### config.mk
export PLATFORM = asap7
export DESIGN_NAME = seg7_scan_driver
export DESIGN_NICKNAME = d
export VERILOG_FILES = /design/src/rtl/seg7_scan_driver.sv
export SDC_FILE = /design/constraint.sdc
export NUM_CORES = 1
export LEC_CHECK = 0
export ABC_CLOCK_PERIOD_IN_PS = 250
export BUFFER_PORTS_ARGS = -buffer_cell BUFx2_ASAP7_75t_R
export CAP_MARGIN = 20
export CORE_MARGIN = 1
export CORE_UTILIZATION = 53
export CORNER = BC
export DETAILED_ROUTE_END_ITERATION = 8
export GPL_TIMING_DRIVEN = 0
export PLACE_DENSITY = 0.77
export SETUP_SLACK_MARGIN = 15.0
export SYNTH_ARGS = -nofsm -noshare
export SYNTH_HDL_FRONTEND = slang
export SYNTH_SLANG_ARGS = --single-unit
### constraint.sdc
# times in ps, capacitances in fF
create_clock -name CLK100MHZ -period 250 [get_ports CLK100MHZ]
set_input_delay 37.5 -clock CLK100MHZ [delete_from_list [all_inputs] [get_ports CLK100MHZ]]
set_output_delay 37.5 -clock CLK100MHZ [all_outputs]
set_load 0.5 [all_outputs]
### src/rtl/seg7_scan_driver.sv
// rtl/seg7_scan_driver.sv - time-multiplexed driver for a DIGITS-digit common-anode hex display
//
// Purpose: shows one hex nibble per digit by scanning the digits one slot at a
// time. New data is captured into a staging register on load and only becomes
// visible at a frame boundary, so a frame never mixes old and new words.
//
// Ports:
//   CLK100MHZ       system clock, all logic on the rising edge
//   RST             synchronous active-high reset
//   data            hex nibble per digit, digit k at [4k+3:4k]
//   blank           1 = digit k dark
//   dp              1 = decimal point of digit k lit
//   load            capture data/blank/dp into staging this cycle
//   pending         staging holds a load not yet displayed
//   frame_done      one-cycle pulse in the cycle after staging is promoted
//   AN              anode enables, active-low, registered
//   CA..CG, DP      segments a..g and decimal point, active-low, registered

module seg7_scan_driver #(
  parameter int DIGITS      = 8,
  parameter int REFRESH_DIV = 100000
) (
  input  logic                  CLK100MHZ,
  input  logic                  RST,
  input  logic [4*DIGITS-1:0]   data,
  input  logic [DIGITS-1:0]     blank,
  input  logic [DIGITS-1:0]     dp,
  input  logic                  load,
  output logic                  pending,
  output logic                  frame_done,
  output logic [DIGITS-1:0]     AN,
  output logic                  CA,
  output logic                  CB,
  output logic                  CC,
  output logic                  CD,
  output logic                  CE,
  output logic                  CF,
  output logic                  CG,
  output logic                  DP
);

  localparam int PW = $clog2(REFRESH_DIV);
  localparam int IW = $clog2(DIGITS);
  localparam logic [PW-1:0] PRE_LAST = PW'(REFRESH_DIV - 1);
  localparam logic [IW-1:0] IDX_LAST = IW'(DIGITS - 1);

  logic [PW-1:0]         r_pre;
  logic [IW-1:0]         r_idx;

  logic [4*DIGITS-1:0]   r_stg_data;
  logic [DIGITS-1:0]     r_stg_blank;
  logic [DIGITS-1:0]     r_stg_dp;
  logic [4*DIGITS-1:0]   r_act_data;
  logic [DIGITS-1:0]     r_act_blank;
  logic [DIGITS-1:0]     r_act_dp;

  logic                  r_pending;
  logic                  r_frame_done;
  logic [DIGITS-1:0]     r_an;
  logic [6:0]            r_seg;      // {a,b,c,d,e,f,g}, active-low
  logic                  r_dp;

  logic                  w_tick;
  logic                  w_boundary;
  logic [3:0]            w_nib;
  logic [6:0]            w_lit;      // {a,b,c,d,e,f,g}, 1 = lit
  logic                  w_dark;
  logic [DIGITS-1:0]     w_an_next;
  logic [6:0]            w_seg_next;
  logic                  w_dp_next;

  assign w_tick     = (r_pre == PRE_LAST);
  assign w_boundary = w_tick && (r_idx == IDX_LAST);

  // Current digit's fields from the active (displayed) register.
  assign w_nib  = r_act_data[{r_idx, 2'b00} +: 4];
  assign w_dark = r_act_blank[r_idx];

  always_comb begin
    w_lit = 7'b0000000;
    case (w_nib)
      4'h0: w_lit = 7'b1111110;
      4'h1: w_lit = 7'b0110000;
      4'h2: w_lit = 7'b1101101;
      4'h3: w_lit = 7'b1111001;
      4'h4: w_lit = 7'b0110011;
      4'h5: w_lit = 7'b1011011;
      4'h6: w_lit = 7'b1011111;
      4'h7: w_lit = 7'b1110000;
      4'h8: w_lit = 7'b1111111;
      4'h9: w_lit = 7'b1111011;
      4'hA: w_lit = 7'b1110111;
      4'hB: w_lit = 7'b0011111;
      4'hC: w_lit = 7'b1001110;
      4'hD: w_lit = 7'b0111101;
      4'hE: w_lit = 7'b1001111;
      4'hF: w_lit = 7'b1000111;
      default: w_lit = 7'b0000000;
    endcase
  end

  // Next pin values: a blanked digit turns everything off, including its anode.
  always_comb begin
    w_an_next  = {DIGITS{1'b1}};
    w_seg_next = 7'b1111111;
    w_dp_next  = 1'b1;
    if (!w_dark) begin
      w_an_next  = ~({{(DIGITS-1){1'b0}}, 1'b1} << r_idx);
      w_seg_next = ~w_lit;
      w_dp_next  = ~r_act_dp[r_idx];
    end
  end

  always_ff @(posedge CLK100MHZ) begin
    if (RST) begin
      r_pre        <= '0;
      r_idx        <= '0;
      r_stg_data   <= '0;
      r_stg_blank  <= '1;
      r_stg_dp     <= '0;
      r_act_data   <= '0;
      r_act_blank  <= '1;
      r_act_dp     <= '0;
      r_pending    <= 1'b0;
      r_frame_done <= 1'b0;
      r_an         <= '1;
      r_seg        <= 7'b1111111;
      r_dp         <= 1'b1;
    end else begin
      r_pre <= w_tick ? '0 : r_pre + 1'b1;
      if (w_tick) begin
        r_idx <= (r_idx == IDX_LAST) ? '0 : r_idx + 1'b1;
      end

      // Promotion reads staging as it was before this edge, so a load on the
      // boundary cycle lands in staging and waits for the following frame.
      if (w_boundary) begin
        r_act_data  <= r_stg_data;
        r_act_blank <= r_stg_blank;
        r_act_dp    <= r_stg_dp;
      end

      if (load) begin
        r_stg_data  <= data;
        r_stg_blank <= blank;
        r_stg_dp    <= dp;
        r_pending   <= 1'b1;
      end else if (w_boundary) begin
        r_pending   <= 1'b0;
      end

      r_frame_done <= w_boundary;

      r_an  <= w_an_next;
      r_seg <= w_seg_next;
      r_dp  <= w_dp_next;
    end
  end

  assign pending    = r_pending;
  assign frame_done = r_frame_done;
  assign AN         = r_an;
  assign CA         = r_seg[6];
  assign CB         = r_seg[5];
  assign CC         = r_seg[4];
  assign CD         = r_seg[3];
  assign CE         = r_seg[2];
  assign CF         = r_seg[1];
  assign CG         = r_seg[0];
  assign DP         = r_dp;

endmodule

* Word level (Yosys, flattened, before mapping) *
Memory sizes are Yosys's and may differ from the RTL's.
Index checks and enable logic that the tools add are counted.

word-level totals
  register bits after elaboration = 134
  logic and storage cells = 35
  memories kept = 1
  ROM bits = 112
  bits of input ports = 51

operators by class
  eq/ne operators = 2
  add/sub/neg operators = 2
  bitwise gates (word level) = 3
  $lt $le $gt $ge = 1
  reduce and logical (&&, ||, !) cells = 4
  shifts and indexed selects = 2
  multiplexer cells = 7

memories
  name             words  width  rd ports  clocked after memory_dff  wr ports  line  source
  (no name shown)  16     7      1         0                         0         81    case (w_nib)

operator list
  kind                   number
  $shiftx 32x6->4        1
  $add 17x1->17 const B  1
  $eq 17x17->1 const B   1
  $not 8->8              1
  $shl 1x3->8 const A    1
  $not 7->7              1
  $bmux 1 s3             2
  $lt 3x4->1 const B     1
  $mux 1                 4
  $reduce_or 2->1        2
  $add 3x1->3 const B    1
  $eq 3x3->1 const B     1
  $mux 3                 1
  $reduce_bool 2->1      1
  $logic_and 1x1->1      1
  $not 1->1              1

* Logic depth before layout (Yosys ltp) *
Gate-level depths: netlist of run 1.

  depth after elaboration = 4
  gate-level depth with buffers = 11

* Worst setup path after synthesis of run 1 *
No wires, ideal clock.

  path kind = register to register
  start = register r_pre[0]
  end = register r_act_data[0]
  arrival = 277.5 ps
  setup slack = -42.7 ps
  clock period less this slack = 292.7 ps
  library setup time = 15.2 ps
  data required time = 234.8 ps
  stages on the path, launching flop included = 12
  cells stage by stage = DFFHQNx1 -> OR5x1 -> BUFx3 -> OR4x1 -> OR5x1 -> BUFx3 -> OR3x2 -> OR2x2 -> BUFx6f -> BUFx6f -> NAND2x1 -> OA211x2

between the ends
  longest elaborated chain between the ends = 2

ends and longest elaborated chain
  element                 line  source
  start, declared         47    logic [PW-1:0] r_pre;
  start signal, assigned  130   r_pre <= w_tick ? '0 : r_pre + 1'b1;
  $eq 17x17->1            72    assign w_tick = (r_pre == PRE_LAST);
  $logic_and 1x1->1       73    assign w_boundary = w_tick && (r_idx == IDX_LAST);
  end signal, assigned    138   r_act_data <= r_stg_data;
  end, declared           53    logic [4*DIGITS-1:0] r_act_data;

Every way passes these cells.
A chain may end at the register's enable or synchronous reset.

* Worst setup path in the final report of run 1 *
  start = register r_pre[4]
  end = register r_act_dp[4]

between the ends
  longest elaborated chain between the ends = 2

ends and longest elaborated chain
  element               line  source
  $eq 17x17->1          72
  $logic_and 1x1->1     73
  end signal, assigned  140   r_act_dp <= r_stg_dp;
  end, declared         55    logic [DIGITS-1:0] r_act_dp;

Every way passes these cells.

==> results of run 1 <==
logic make-up after synthesis:
family	count (synthesis)	synth area share [%]
compound gates	146	19.4
xor+xnor	8	1.51
fa+ha+maj	1	0.155
buf+inv	125	8.52
flops	134	46.0
simple gates	231	24.4
power by group through the flow:
stage | Sequential, uW | Clock [uW] | Combinational (uW)
after floorplan | 871 | 0 | 69.5
after detailed placement | 873 | 0 | 95.7
after global routing | 848 | 1050 | 120
after CTS | 848 | 1020 | 113
final | 848 | 1020 | 114
after global placement | 872 | 0 | 94.4
worst reg2reg max path, stage delays in order, from the launching register on:
cell      delay [ps]
DFFHQNx1          39
OR5x1             35
BUFx3             15
OR4x1             22
OR5x1             31
BUFx3             15
OR3x2             25
OR2x2             21
BUFx4f            19
BUFx12f           18
NAND2x1            7
OA211x2           21
sequential cells by signal, summed over array words and instances, names as in the netlist, 3 cells and up:
signal / cells
AN: 8
r_act_blank: 8
r_act_data: 32
r_act_dp: 8
r_idx: 3
r_pre: 17
r_seg: 7
r_stg_blank: 8
r_stg_data: 32
r_stg_dp: 8
timing repair:
| item | 4_1_cts | 5_1_grt |
|---|---|---|
| gates cloned | 0 | 3 |
| resized for setup | 6 | 20 |
| endpoints found under the setup margin | 61 | 62 |
| pin swaps | 7 | 4 |
| endpoints found under the hold margin | 40 | 2 |
| hold buffers | 40 | 2 |
| setup buffers | 20 | 15 |
worst min-delay path by stage:
stage	start	endpoint	slack (ps)	cells past startpoint
global route	blank[5]	r_stg_blank[5]	0.03	3
global placement	r_pre[4]	r_pre[4]	45	2
CTS	load	pending	1	3
finish	blank[2]	r_stg_blank[2]	2	3
detailed placement	r_pre[14]	r_pre[14]	47	2
floorplan	r_pre[4]	r_pre[4]	44	2
stage by stage:
step	util [%]	power, uW	hold slack (ps)
finish	68.2	1980	2.13
detailed placement	59.6	969	47.2
global placement	59.6	967	45.0
floorplan	-	940	44.0
CTS	66.7	1980	0.994
global route	68.2	2020	0.0272
metal layers:
layer  up-vias  global-route usage [%]
M1        2490                       -
M2        3138                    20.3
M3         324                    19.2
M4          61                    3.22
M5           0                    3.04
M6           0                       0
M7           -                       0
cells in the mapped netlist (2+ instances only):
cell,instances,area (um^2)
XOR2x2,3,0.481
BUFx2,33,2.41
AO22x1,2,0.262
OR3x1,18,1.57
AOI21x1,3,0.350
AND3x1,23,2.01
AND2x2,27,2.36
AND4x1,5,0.510
INVx1,81,3.54
OR2x2,14,1.22
AO21x1,35,3.06
OR4x1,7,0.714
DFFHQNx1,134,39.1
OAI21x1,5,0.583
XNOR2x2,5,0.802
BUFx3,5,0.437
AO221x1,5,0.729
NAND2x1,124,10.8
OA211x2,90,10.5
OR5x1,5,0.583
NOR2x1,4,0.350
AOI211x1,2,0.350
BUFx6f,5,0.729
cell type report:
type                       instances  area [um^2]  area share [%]
inverter                          81         3.59            3.36
tap                               92         2.68            2.52
clock buffer                      28         6.11            5.73
sequential                       134         39.1            36.7
clock inverter                     2        0.146           0.137
buffer                            44         4.42            4.14
multi-input combinational        386         38.8            36.4
timing repair buffer             148         11.8            11.0
==> impl_metrics.env, run 1 <==
export IMPL_outcome="finished with violations"
export IMPL_violations="negative setup slack"
export IMPL_cp_top_family="simple AND/OR/NAND/NOR gates"
export IMPL_pwr_share_clk_pct=51.5
export IMPL_start_kind="register"
export IMPL_crit_type="reg -> reg"
export IMPL_drt_wl_total_mm=1.62
export IMPL_drtIter0Drc=151
export IMPL_crit_chain="OR5x1, BUFx3, OR4x1, OR5x1, BUFx3, OR3x2, OR2x2, BUFx4f, BUFx12f, NAND2x1, OA211x2"
export IMPL_highest_layer="M5"
export IMPL_synth_cells=645
export IMPL_cts_path_max_buffers=2
export IMPL_setup_tns_ps=-1337
export IMPL_ir_worst_vdd_mv=5.32
export IMPL_combPwrFrac_pct=5.7
export IMPL_ys_ff_latch=134
export IMPL_diodes=0
export IMPL_gp_congestion=0.537
export IMPL_dp_final_hpwl_mm=1.14
export IMPL_reg2regPathDepth=11
export IMPL_rr_startpoint="r_pre[4]"
export IMPL_final_common_cell="BUFx2"
export IMPL_fmax_mhz=3580
export IMPL_synthDistinctLibCells=33
export IMPL_mostFrequentLayoutCells="BUFx2, DFFHQNx1, NAND2x1, OA211x2, INVx1"
export IMPL_synth_area_per_cell_um2=0.132
export IMPL_drc=0
export IMPL_placed_cell_area_um2=93.1
export IMPL_cp_end_kind="register"
export IMPL_required_ps=302
export IMPL_synth_nets=696
export IMPL_cts_root_buf="BUFx4"
export IMPL_worst_ep_arrival_time_ps=331
export IMPL_die_h_um=14.7
export IMPL_setup_worst_path_start="r_pre[4]"
export IMPL_viasPerCell=6.57
export IMPL_p_switching_uw=389
export IMPL_r2r_slack_ps=-29
export IMPL_wl_m3_um=805
export IMPL_ant_nets=0
export IMPL_io_pins=69
export IMPL_route_m4_wl_um=132
export IMPL_fill_cells=752
export IMPL_clkSinkCount=134
export IMPL_min_period_ps=279
export IMPL_final_layout_size_suffix_gt1_share_pct=45.7
export IMPL_critical_path_max_fanout=5
export IMPL_ys_async_sr_fraction_pct=0
export IMPL_initial_utilization_pct=54.3
export IMPL_drt_pass1_iter_count=4
export IMPL_p_int_uw=1590
export IMPL_crit_slowest_cell="DFFHQNx1"
export IMPL_syn_to_final_growth_pct=25.6
export IMPL_timing_critical_path_to="r_act_dp[4]"
export IMPL_tightest_slew_ps=50.5
export IMPL_overflow=0
export IMPL_rsz0062_at_grt="true"
export IMPL_powerDensity_mw_per_mm2=18600
export IMPL_grt_max_degree=17
export IMPL_grt_use_total_pct=9.40
export IMPL_synth_ff_type="DFFHQNx1"
export IMPL_clk_pin_slew_ps=12
export IMPL_seqPwrFrac_pct=42.8
export IMPL_fp_dieW_um=14.7
export IMPL_pre_cts_ws_ps=-54.0
export IMPL_numCtsBuffers=17
export IMPL_power_switching_share_pct=19.7
export IMPL_seq_area_frac_synth_pct=46.0
export IMPL_wl_per_cell_um=1.77
export IMPL_row_count=46
export IMPL_cts_tree="done"
export IMPL_timing_final_ws_setup_ps=-29.1
export IMPL_nets=863
export IMPL_fin_crit_sh_pct=112
export IMPL_dp_cells=805
export IMPL_cp_buffers_inverters=4
export IMPL_vias=6013
export IMPL_grt_pass1_wl_mm=2.61
export IMPL_hold_class="in -> reg"
export IMPL_stdcell_count=915
export IMPL_cpPeakStageDelay_ps=39
export IMPL_path_depth=11
export IMPL_rr_endpoint="r_act_dp[4]"
export IMPL_fin_skew_ps=5.61
export IMPL_syn_area_um2=84.9
export IMPL_yosysWarnings=1
export IMPL_grt_pass1_vias=5737
export IMPL_slew_violations=0
export IMPL_clock_latency_ps=64
export IMPL_max_slew_margin_pct=84.2
export IMPL_port_buffers=68
export IMPL_cts_htree_levels=4
export IMPL_core_area_um2=156
export IMPL_wl_m2_um=628
export IMPL_stdcell_area_um2=107
export IMPL_report_final_hold_viol_count=0
export IMPL_setup_violations=54
export IMPL_maxCapViolCount=0
export IMPL_dieArea_um2=215
export IMPL_p_leak_uw=0.0774
Note: power is estimated with default switching activity, not from simulation.
==> run 2, diff against run 1 <==
ABC_CLOCK_PERIOD_IN_PS = 350   (was 250)
CORE_UTILIZATION = 63   (was 53)
PLACE_DENSITY = 0.86   (was 0.77)
clock period = 350 ps   (was 250 ps; I/O delays follow)
==> run 2 against run 1 <==
The run now ends clean. Global-route usage rose by 1.4 points. Clock skew down 1.8 ps. Die area down 14%. Worst hold slack gained 7.4 ps. Sequential power is 29% lower. Combinational power shrank 39%. Flip-flop and latch count stayed put. Count of clock-buffer cells in the layout decreased by 2. Register-to-register slack better by 68 ps.
==> impl_metrics.env, run 2 (synthesis results as in run 1) <==
export IMPL_cts_tree="done"
export IMPL_max_slew_margin_pct=71.7
export IMPL_hp_start="data[31]"
export IMPL_port_buffers=68
export IMPL_setup_tns_ps=0
export IMPL_syn_to_final_growth_pct=17.4
export IMPL_ir_worst_vdd_mv=5.71
export IMPL_diodes=0
export IMPL_reg_top3="r_act_data (32), r_stg_data (32), r_pre (17)"
export IMPL_viasPerCell=6.97
export IMPL_dp_final_hpwl_mm=1.15
export IMPL_gp_congestion=0.554
export IMPL_required_ps=403
export IMPL_postCtsSetupBuffers=0
export IMPL_drt_wl_total_mm=1.56
export IMPL_numCtsBuffers=17
export IMPL_multiInputGateArea_um2=38.6
export IMPL_critical_path_max_fanout=10
export IMPL_cts_resized=0
export IMPL_tightest_slew_ps=90.6
export IMPL_fp_dieW_um=13.6
export IMPL_mostFrequentLayoutCells="DFFHQNx1, NAND2x1, BUFx2, OA211x2, INVx1"
export IMPL_ant_nets=0
export IMPL_min_period_ps=311
export IMPL_rr_endpoint="r_act_dp[0]"
export IMPL_row_count=42
export IMPL_die_h_um=13.6
export IMPL_powerDensity_mw_per_mm2=14900
export IMPL_clkSinkCount=134
export IMPL_worst_ep_arrival_time_ps=364
export IMPL_total_power_uw=1490
export IMPL_cts_path_max_buffers=2
export IMPL_dieArea_um2=185
export IMPL_cp_end_kind="register"
export IMPL_vias=5780
export IMPL_nets=783
export IMPL_rr_startpoint="r_pre[0]"
export IMPL_drt_pass1_iter_count=4
export IMPL_crit_type="reg -> reg"
export IMPL_cts_root_buf="BUFx4"
export IMPL_route_m4_wl_um=147
export IMPL_holdWs_ps=9.49
export IMPL_final_layout_size_suffix_gt1_share_pct=38.8
export IMPL_reg2regPathDepth=11
export IMPL_placed_cell_area_um2=92.3
export IMPL_overflow=0
export IMPL_fin_crit_sh_pct=88.9
export IMPL_grt_use_total_pct=10.8
export IMPL_core_area_um2=131
export IMPL_initial_utilization_pct=64.8
export IMPL_grt_max_degree=17
export IMPL_r2r_slack_ps=39
export IMPL_ff_latch_area_um2=39.1
export IMPL_wl_m2_um=559
export IMPL_grt_pass1_wl_mm=2.54
export IMPL_cts_htree_levels=4
export IMPL_p_leak_uw=0.0678
export IMPL_maxCapViolCount=0
export IMPL_hold_class="in -> reg"
export IMPL_report_final_hold_viol_count=0
export IMPL_holdPathEnd="r_stg_data[31]"
export IMPL_io_pins=69
export IMPL_dp_cells=797
export IMPL_start_kind="register"
export IMPL_slew_violations=0
export IMPL_min_path_cells=2
export IMPL_drc=0
export IMPL_clock_latency_ps=62
export IMPL_wl_m3_um=797
export IMPL_fill_cells=632
export IMPL_outcome="finished clean"
export IMPL_wl_per_cell_um=1.89
export IMPL_setup_violations=0
export IMPL_stdcell_area_um2=99.6
export IMPL_clk_pin_slew_ps=13
export IMPL_fmax_mhz=3220
export IMPL_hold_buffers=0
export IMPL_fin_skew_ps=3.86
export IMPL_drtIter0Drc=132
export IMPL_final_common_cell="DFFHQNx1"
export IMPL_rsz0062_at_grt="false"
export IMPL_highest_layer="M5"
export IMPL_grt_pass1_vias=5578
export IMPL_stdcell_count=829
[run 2: cell count changes in the layout (fill, tap and decap cells not counted), sizes merged]
cell,change
INV,+3
CKINVDC,+1
BUF,-82
[run 2: area by class of cell]
| cell class | count | area share (%) |
|---|---|---|
| multi-input cells | 386 | 38.7 |
| clock inverters | 6 | 0.819 |
| repair buffers | 68 | 4.98 |
| inverters | 81 | 3.56 |
| clock buffers | 26 | 6.56 |
| plain buffers | 44 | 3.70 |
| flip-flops and latches | 134 | 39.2 |
| well taps | 84 | 2.46 |
[run 2: power breakdown]
group | switching (uW) | internal [uW] | total (uW)
clock | 259 | 552 | 811
combinational | 31.6 | 37.4 | 69.1
sequential | 12.3 | 593 | 606
total | 303 | 1180 | 1490
[run 2: worst max-delay path: stages (launching register included)]
cell and delay (ps):
DFFHQNx1 49, OR5x1 32, BUFx3 19, OR4x1 27
OR5x1 33, BUFx3 18, OR3x2 31, OR2x2 21
BUFx6f 15, BUFx6f 19, NAND2x1 10, OA211x2 21
[run 2: stage by stage]
stage	utilization [%]	setup slack, ps
2_1_floorplan	-	57.3
3_3_place_gp	70.4	46.8
3_5_place_dp	70.4	43.4
4_1_cts	76.0	44.2
5_1_grt	76.0	36.5
6_report	76.0	39.0
[run 2: per-layer routing]
metal  vias to the layer above  GRT usage [%]
M1                        2332              -
M2                        3029           22.4
M3                         361           23.0
M4                          58           3.43
M5                           0           3.74
M6                           0              0
M7                           -              0
[run 2: worst max path at each step]
stage,from,end,slack (ps)
CTS,r_pre[0],r_act_dp[0],44
floorplan,r_pre[0],r_act_data[0],57
finish,r_pre[0],r_act_dp[0],39
detailed placement,r_pre[0],r_act_data[0],43
global route,r_pre[0],r_act_dp[0],37
global placement,r_pre[0],r_act_data[17],47
==> run 3, diff against run 2 <==
PLACE_DENSITY = unset   (was 0.86)
PLACE_DENSITY_LB_ADDON = 0.25   (was unset)
==> run 3 against run 2 <==
Count of clock-buffer cells in the layout rose by 3. Sequential power barely moved. Critical path depth did not move. Fmax rose by 0.79%. Via count rose by 0.10%. Flip-flop and latch count did not move. Utilization fell by 0.92 points. Register-to-register slack improved by 2 ps. Global-route usage fell by 0.29 points. Critical path type unchanged.
==> impl_metrics.env, run 3 (synthesis results as in run 1) <==
export IMPL_report_final_hold_viol_count=0
export IMPL_grt_max_degree=17
export IMPL_row_count=42
export IMPL_dieArea_um2=185
export IMPL_p_switching_uw=273
export IMPL_final_layout_size_suffix_gt1_share_pct=38.7
export IMPL_drt_pass1_iter_count=4
export IMPL_crit_type="reg -> reg"
export IMPL_mostFrequentLayoutCells="DFFHQNx1, NAND2x1, BUFx2, OA211x2, INVx1"
export IMPL_grtUsagem4_pct=3.82
export IMPL_cts_path_max_buffers=2
export IMPL_final_common_cell="DFFHQNx1"
export IMPL_fill_cells=649
export IMPL_cts_root_buf="BUFx4"
export IMPL_postCtsSetupBuffers=0
export IMPL_min_period_ps=309
export IMPL_clock_latency_ps=62
export IMPL_clkSinkCount=134
export IMPL_nets=783
export IMPL_p_int_uw=1110
export IMPL_drtIter0Drc=155
export IMPL_setup_violations=0
export IMPL_port_buffers=68
export IMPL_max_slew_margin_pct=71.7
export IMPL_dp_final_hpwl_mm=1.13
export IMPL_p_leak_uw=0.0667
export IMPL_diodes=0
export IMPL_pre_cts_ws_ps=43.7
export IMPL_hold_class="in -> reg"
export IMPL_die_h_um=13.6
export IMPL_combPwrFrac_pct=5.0
export IMPL_outcome="finished clean"
export IMPL_cts_resized=0
export IMPL_grt_busiest_layer="M2"
export IMPL_fp_dieW_um=13.6
export IMPL_grt_pass1_vias=5464
export IMPL_rsz0062_at_grt="false"
export IMPL_seqPwrFrac_pct=43.9
export IMPL_cts_tree="done"
export IMPL_tightest_slew_ps=90.4
export IMPL_vias=5786
export IMPL_multiInputGateArea_um2=38.6
export IMPL_io_pins=69
export IMPL_hold_buffers=0
export IMPL_overflow=0
export IMPL_drt_wl_total_mm=1.51
export IMPL_slew_violations=0
export IMPL_ir_worst_vdd_mv=5.07
export IMPL_fmax_mhz=3240
export IMPL_gr_usage_m3_pct=21.6
export IMPL_start_kind="register"
export IMPL_setup_tns_ps=0
export IMPL_fin_skew_ps=4.05
export IMPL_initial_utilization_pct=64.8
export IMPL_reg_top3="r_act_data (32), r_stg_data (32), r_pre (17)"
export IMPL_grtUsagem2_pct=22.7
export IMPL_worst_ep_arrival_time_ps=360
export IMPL_fin_crit_sh_pct=88.2
export IMPL_holdWs_ps=9.70
export IMPL_syn_to_final_growth_pct=16.0
export IMPL_critical_path_max_fanout=10
export IMPL_gp_congestion=0.559
export IMPL_drc=0
export IMPL_grt_use_total_pct=10.5
export IMPL_wl_per_cell_um=1.83
export IMPL_timing_final_ws_setup_ps=41.4
export IMPL_cp_end_kind="register"
export IMPL_required_ps=401
export IMPL_power_switching_share_pct=19.8
export IMPL_maxCapViolCount=0
export IMPL_numCtsBuffers=17
export IMPL_powerDensity_mw_per_mm2=14000
export IMPL_clk_pin_slew_ps=12
export IMPL_viasPerCell=6.99
export IMPL_core_area_um2=131
export IMPL_pwr_share_clk_pct=51.2
export IMPL_cts_htree_levels=4
export IMPL_ant_nets=0
export IMPL_ff_latch_area_um2=39.1
export IMPL_grt_pass1_wl_mm=2.48
-- run 3: cell count changes in the layout (fill, tap and decap cells not counted) --
| cell | previous run | this run |
|---|---|---|
| BUFx4f | 1 | 5 |
| BUFx24 | 6 | 3 |
| INVx5 | 3 | 0 |
| BUFx12 | 2 | 3 |
| BUFx2 | 102 | 103 |
| CKINVDCx5p33 | 1 | 0 |
| INVx3 | 1 | 2 |
| INVx6 | 1 | 0 |
-- run 3: final timing paths --
kind	start	cells past startpoint	slack (ps)	end
worst max register to register	r_pre[0]	11	41	r_act_data[22]
worst max-delay path	r_pre[0]	11	41	r_act_data[22]
worst min register to register	r_stg_blank[6]	2	46	r_act_blank[6]
worst min-delay path	data[3]	2	10	r_stg_data[3]
-- run 3: metrics by stage --
step | std cells | power, uW | utilization [%] | area, um^2
final | 828 | 1380 | 75.1 | 98.4
after global routing | 828 | 1410 | 75.1 | 98.4
after CTS | 828 | 1390 | 75.1 | 98.4
after detailed placement | 797 | 692 | 70.4 | 92.3
after global placement | 797 | 690 | 70.4 | 92.3
after floorplan | 645 | 672 | - | 84.9
-- run 3: critical path: stages (launching register included) --
cell,delay (ps)
DFFHQNx1,49
OR5x1,32
BUFx3,18
OR4x1,27
OR5x1,32
BUFx3,18
OR3x2,31
OR2x2,21
BUFx6f,16
BUFx6f,17
NAND2x1,9
OA211x2,20
-- run 3: power groups by stage --
| stage | clock, uW | combinational [uW] | sequential [uW] |
|---|---|---|---|
| global route | 730 | 72.1 | 607 |
| floorplan | 0 | 49.6 | 622 |
| CTS | 710 | 68.8 | 607 |
| global placement | 0 | 67.4 | 623 |
| detailed placement | 0 | 68.5 | 624 |
| finish | 707 | 68.7 | 606 |
-- run 3: cell type report --
class,count,share of cell area (%)
flip-flops and latches,134,39.7
multi-input cells,386,39.2
clock buffers,29,6.09
repair buffers,68,5.04
plain buffers,44,3.75
inverters,81,3.60
well taps,84,2.49
clock inverters,2,0.148
-- run 3: metal layers --
metal / vias up / wire (um)
M1: 2331 / -
M2: 3068 / 561
M3: 326 / 766
M4: 61 / 141
M5: 0 / 45
M6: 0 / 0
M7: - / 0
